==> config.mk <==
export PLATFORM = asap7
export DESIGN_NAME = multi_cycle_datapath
export DESIGN_NICKNAME = d
export VERILOG_FILES = /design/src/rtl/multi_cycle_datapath.sv
export SDC_FILE = /design/constraint.sdc
export NUM_CORES = 2
export LEC_CHECK = 0
export ABC_AREA = 1
export BUFFER_PORTS_ARGS = -buffer_cell BUFx2_ASAP7_75t_R
export CORE_MARGIN = 3
export CORE_UTILIZATION = 35
export CORNER = BC
export CTS_CLUSTER_SIZE = 25
export DETAILED_ROUTE_END_ITERATION = 8
export GPL_TIMING_DRIVEN = 1
export PLACE_DENSITY = 0.52
export REMOVE_ABC_BUFFERS = 1
export SYNTH_ARGS = -nofsm -noshare
export SYNTH_HDL_FRONTEND = slang
export SYNTH_SLANG_ARGS = --single-unit
==> constraint.sdc <==
# times in ps, capacitances in fF
create_clock -name clk -period 460 [get_ports clk]
set_input_delay 92 -clock clk [delete_from_list [all_inputs] [get_ports clk]]
set_output_delay 92 -clock clk [all_outputs]
set_load 0.5 [all_outputs]
==> src/rtl/multi_cycle_datapath.sv <==
// Multi-cycle RV32 datapath: FETCH/DECODE/EXEC/MEM/WB with ready-handshaked memories.
// Define MCD_BRANCH_EN to enable branch resolution and JAL (PC+imm, PC+4 writeback).
module multi_cycle_datapath #(
  parameter int PC_W       = 8,
  parameter int INS_W      = 32,
  parameter int RF_ADDRESS = 5,
  parameter int DATA_W     = 32,
  parameter int DM_ADDRESS = 9,
  parameter int ALU_CC_W   = 4
) (
  input  logic                  clk,
  input  logic                  reset,
  input  logic                  reg_write,
  input  logic                  mem2reg,
  input  logic                  alu_src,
  input  logic                  mem_write,
  input  logic                  mem_read,
  input  logic                  branch,
  input  logic                  jump,
  input  logic [ALU_CC_W-1:0]   alu_cc,
  input  logic [INS_W-1:0]      imem_rdata,
  input  logic [DATA_W-1:0]     dmem_rdata,
  input  logic                  dmem_ready,
  output logic [6:0]            opcode,
  output logic [6:0]            funct7,
  output logic [2:0]            funct3,
  output logic [DATA_W-1:0]     alu_result,
  output logic [PC_W-1:0]       imem_addr,
  output logic                  dmem_req,
  output logic                  dmem_we,
  output logic [DM_ADDRESS-1:0] dmem_addr,
  output logic [DATA_W-1:0]     dmem_wdata,
  output logic [PC_W-1:0]       pc_out,
  output logic                  retire
);

  typedef enum logic [2:0] {
    FETCH, DECODE, EXEC, MEM, WB
  } state_t;

  state_t state, state_nx;

  logic [INS_W-1:0]      ir;
  logic [DATA_W-1:0]     a_q, b_q, alu_q, mdr_q;
  logic [DATA_W-1:0]     imm, alu_b, alu_y, wb_data;
  logic [DATA_W-1:0]     rf [2**RF_ADDRESS];
  logic [PC_W-1:0]       pc, pc_seq, pc_raw, pc_nx;
  logic [RF_ADDRESS-1:0] rs1, rs2, rd;
  logic                  is_s, is_b, is_j;
  logic                  br_ex, jump_wb;

  assign rs1 = ir[15 +: RF_ADDRESS];
  assign rs2 = ir[20 +: RF_ADDRESS];
  assign rd  = ir[7 +: RF_ADDRESS];

  assign is_s = ir[6:0] == 7'b0100011;
  assign is_b = ir[6:0] == 7'b1100011;
  assign is_j = ir[6:0] == 7'b1101111;

  always_comb begin
    imm = DATA_W'($signed(ir[31:20]));
    unique case (1'b1)
      is_s: imm = DATA_W'($signed({ir[31:25], ir[11:7]}));
      is_b: imm = DATA_W'($signed({ir[31], ir[7], ir[30:25],
                                   ir[11:8], 1'b0}));
      is_j: imm = DATA_W'($signed({ir[31], ir[19:12], ir[20],
                                   ir[30:21], 1'b0}));
      default: ;
    endcase
  end

  assign alu_b = alu_src ? imm : b_q;

  always_comb begin
    alu_y = '0;
    unique case (alu_cc)
      4'b0000: alu_y = a_q & alu_b;
      4'b0001: alu_y = a_q | alu_b;
      4'b0010: alu_y = a_q + alu_b;
      4'b0011: alu_y = a_q ^ alu_b;
      4'b0110: alu_y = a_q - alu_b;
      4'b0111: alu_y = DATA_W'($signed(a_q) < $signed(alu_b));
      4'b1000: alu_y = DATA_W'(a_q < alu_b);
      4'b1100: alu_y = ~(a_q | alu_b);
      default: alu_y = '0;
    endcase
  end

  assign pc_seq = pc + PC_W'(4);

`ifdef MCD_BRANCH_EN
  logic take;
  // Branch resolves in EXEC from the live ALU result, before ALUOut lands.
  assign take = (state == EXEC && branch &&
                 ((alu_y == '0) ^ ir[12])) ||
                (state == WB && jump);
  assign pc_raw  = take ? pc + imm[PC_W-1:0] : pc_seq;
  assign br_ex   = branch & ~jump;
  assign jump_wb = jump;
`else
  logic unused_ctl;
  assign unused_ctl = branch ^ jump;
  assign pc_raw     = pc_seq;
  assign br_ex      = 1'b0;
  assign jump_wb    = 1'b0;
`endif

  assign pc_nx   = {pc_raw[PC_W-1:2], 2'b00};
  assign wb_data = jump_wb ? DATA_W'(pc_seq)
                 : (mem2reg ? mdr_q : alu_q);

  always_comb begin
    state_nx = state;
    retire   = 1'b0;
    unique case (state)
      FETCH:  state_nx = DECODE;
      DECODE: state_nx = EXEC;
      EXEC: begin
        if (mem_read || mem_write) begin
          state_nx = MEM;
        end else if (br_ex) begin
          retire   = 1'b1;
          state_nx = FETCH;
        end else begin
          state_nx = WB;
        end
      end
      MEM: begin
        if (dmem_ready) begin
          if (mem_write) begin
            retire   = 1'b1;
            state_nx = FETCH;
          end else begin
            state_nx = WB;
          end
        end
      end
      WB: begin
        retire   = 1'b1;
        state_nx = FETCH;
      end
      default: state_nx = FETCH;
    endcase
  end

  always_ff @(posedge clk or negedge reset) begin
    if (!reset) state <= FETCH;
    else        state <= state_nx;
  end

  always_ff @(posedge clk or negedge reset) begin
    if (!reset) begin
      ir    <= '0;
      a_q   <= '0;
      b_q   <= '0;
      alu_q <= '0;
      mdr_q <= '0;
      pc    <= '0;
      for (int i = 0; i < 2**RF_ADDRESS; i++) rf[i] <= '0;
    end else begin
      unique case (state)
        FETCH:  ir <= imem_rdata;
        DECODE: begin
          a_q <= (rs1 == '0) ? '0 : rf[rs1];
          b_q <= (rs2 == '0) ? '0 : rf[rs2];
        end
        EXEC:   alu_q <= alu_y;
        MEM:    if (dmem_ready && !mem_write) mdr_q <= dmem_rdata;
        WB:     if (reg_write && rd != '0) rf[rd] <= wb_data;
        default: ;
      endcase
      if (retire) pc <= pc_nx;
    end
  end

  assign opcode     = ir[6:0];
  assign funct3     = ir[14:12];
  assign funct7     = ir[31:25];
  assign alu_result = alu_q;
  assign imem_addr  = pc;
  assign pc_out     = pc;
  assign dmem_req   = state == MEM;
  assign dmem_we    = dmem_req & mem_write;
  assign dmem_addr  = alu_q[DM_ADDRESS-1:0];
  assign dmem_wdata = b_q;

endmodule

==> flow_summary.json <==
{
  "stdcell_area_sq_mm": 0.00121,
  "multiInputGateArea_sq_um": 560,
  "crit_top_cell": "AOI21x1",
  "wl_per_cell_microns": 4.24,
  "startpoint_type": "flop",
  "nFillCells": 15500,
  "r2r_start": "ir[5]",
  "max_slew_margin_pct": 5.49,
  "synthCells": 8591,
  "cts.sinks": 1161,
  "cts_buffer_depth": 3,
  "ys_ff_latch": 1161,
  "crit_buf_inv": 3,
  "dp.final_hpwl_mm": 27.2,
  "dpl_worst_slack_ps": -14.5,
  "synth_top_cell_area_share_pct": 39.7,
  "path_max_fanout": 8,
  "cts_tree": "built",
  "design.core.area_sq_mm": 0.00314,
  "regArea_sq_um": 440,
  "grt_util_all_layers_pct": 12.7,
  "worst_slew_pin_slew_ps": 302,
  "setup_violations": 0,
  "yosysTopAreaCell": "DFFASRHQNx1",
  "synthTopCellsByCount": "1162 x AO21x1, 1161 x DFFASRHQNx1, 1089 x INVx1, 871 x NAND2x1, 834 x BUFx2",
  "yosys_warnings": 1,
  "finalCritPeriodShare_pct": 89.2,
  "nNetsFinal": 9595,
  "cp.required_ps": 524,
  "synth.most_common_cell": "AO21x1",
  "dr.pass1.iters": 4,
  "r2r_slack_ps": 50,
  "max-vdd-ir-drop_mv": 8.70,
  "grt_pass1_wl_mm": 57.9,
  "holdWs_ps": 22.4,
  "num_vias": 94200,
  "overflow": 0,
  "initial_core_util_pct": 35.3,
  "hp-start": "imem_rdata[19]",
  "pin_count": 187,
  "synthesis.area_sq_mm": 0.00111,
  "m2Wirelength_mm": 15.4,
  "finalClockSkew_ps": 12.8,
  "clk_latency_ps": 88,
  "critPathMaxStageDelay_ps": 59,
  "grt_max_degree": 89,
  "cts_buffers": 69,
  "min_path_cells": 2,
  "drt_wl_total_mm": 43.1,
  "synthToLayoutAreaGrowth_pct": 8.77,
  "crit_type": "flop to flop",
  "drtAntennaViolNets": 0,
  "die_area_sq_mm": 0.00388,
  "p_per_area_mw_per_mm2": 19000,
  "final_util_pct": 38.4,
  "power_leakage_uw": 0.641,
  "critPathSlowestCell": "DFFASRHQNx1",
  "wl_m4_mm": 6.82,
  "endpoint_kind": "flop",
  "min_period_ps": 410,
  "die_y_microns": 62.3,
  "placed_area_sq_mm": 0.00116,
  "drive_gt1_share_pct": 20.8,
  "ys_seq_area_share_pct": 39.7,
  "hp-class": "input pin to flop",
  "htree_levels": 3,
  "viasPerCell": 9.25,
  "core.rowCount": 207,
  "ff2ff_path_depth": 19,
  "fmax_mhz": 2440,
  "synth_flop_cell": "DFFASRHQNx1",
  "dr_wl_m3_mm": 19.7,
  "rsz0062_at_grt": "false",
  "slew_violations": 0,
  "synth.avg_cell_area_sq_um": 0.129,
  "ys_types": 49,
  "diodes": 0,
  "first_global_vias": 76500,
  "die_w_microns": 62.3,
  "synth-async-reset-ratio_pct": 100,
  "crit_family": "compound AO/OA/AOI/OAI gates",
  "setup_tns_ps": 0,
  "io_buffers": 180,
  "routabilityCongestion": 0.625,
  "fin_ws_ps": 49.8,
  "yosys-top-cells-area": "DFFASRHQNx1 40%, AO21x1 9.2%, NAND2x1 6.9%",
  "regToRegEndpoint": "alu_result[26]",
  "whs_endpoint": "ir[19]",
  "arrival_ps": 474,
  "maxCapViolCount": 0,
  "drt-initial-drc-count": 2728,
  "finalHoldViolCount": 0,
  "root_buffer": "BUFx16f",
  "cts_setup_buffers": 0,
  "crit_chain": "INVx2, NAND2x2, NOR2x2, AO21x1, OAI21x1, INVx1, NAND2x1, INVx1, FAx1, OAI21x1, AOI21x1, AOI21x1, OAI21x1, NAND2x1, AOI21x1, AOI21x1, AOI21x1, OAI21x1, AOI21x1",
  "drcViolationCount": 0,
  "status": "finished clean",
  "clkTransAtPathRegs_ps": 16
}
## cell type report
| type | instances | share of cell area [%] |
|---|---|---|
| clock buffer | 108 | 3.08 |
| clock inverter | 7 | 0.147 |
| inverter | 1103 | 4.05 |
| multi-input combinational | 5481 | 46.4 |
| sequential | 1161 | 36.5 |
| tap | 623 | 1.51 |
| tie | 1165 | 4.23 |
| timing repair buffer | 534 | 4.07 |
## power by group
group	internal [uW]	switching (uW)	total [uW]
Combinational	5530	8410	13900
Sequential	4280	753	5040
Clock	2410	1510	3920
Total	12200	10700	22900
## placed cells by master, fill, tap and decap left out, types with 155 or more instances in the layout
| cell | netlist | layout |
|---|---|---|
| AND3x1 | 707 | 700 |
| OA211x2 | 425 | 425 |
| DFFASRHQNx1 | 1161 | 1161 |
| AO21x1 | 1162 | 1162 |
| BUFx3 | 8 | 208 |
| AO221x1 | 376 | 376 |
| AOI21x1 | 155 | 155 |
| TIEHIx1 | 1 | 1161 |
| NAND2x1 | 871 | 852 |
| NOR2x1 | 374 | 370 |
| OAI21x1 | 206 | 206 |
| INVx1 | 1089 | 1081 |
| BUFx2 | 834 | 243 |
| OA21x2 | 633 | 633 |
## cell families after synthesis
kind of cell | synth area share (%)
buf+inv | 9.95
other cells | 0.00789
xor+xnor | 0.480
simple gates | 17.5
flops | 39.7
compound gates | 32.3
fa+ha+maj | 0.0605
## layer usage
layer  track usage [%]  up-vias  share of wire [%]
M3                24.5     8535                 46
M6                   0        4              0.023
M2                29.4    54800                 36
M1                   -    30200                  -
M7              0.0409        -              0.035
M5                2.18       17                2.6
M4                5.78      617                 16
## stage by stage
step | total power [uW] | instances
2_1_floorplan | 15400 | 8910
3_3_place_gp | 18700 | 10000
3_5_place_dp | 18700 | 10000
4_1_cts | 22600 | 10200
5_1_grt | 23400 | 10200
6_report | 22900 | 10200
## flip-flops by register name, summed over array words and instances (netlist names)
signal,flops
ir,32
a_q,32
alu_result,32
mdr_q,32
imem_addr,6
dmem_wdata,32
state,3
rf,992
## what timing repair did
action	4_1_cts	5_1_grt
resized for setup	0	0
hold buffers	50	0
hold endpoints to repair	50	0
## how the worst max path moves through the flow
stage / cells past startpoint / end / from
global route: 19 / alu_result[26] / ir[5]
global placement: 17 / alu_result[31] / alu_src
finish: 19 / alu_result[26] / ir[5]
CTS: 19 / alu_result[26] / ir[5]
floorplan: 7 / dmem_wdata[21] / ir[20]
detailed placement: 17 / alu_result[31] / alu_src
Power figures use the tool's default switching activity.
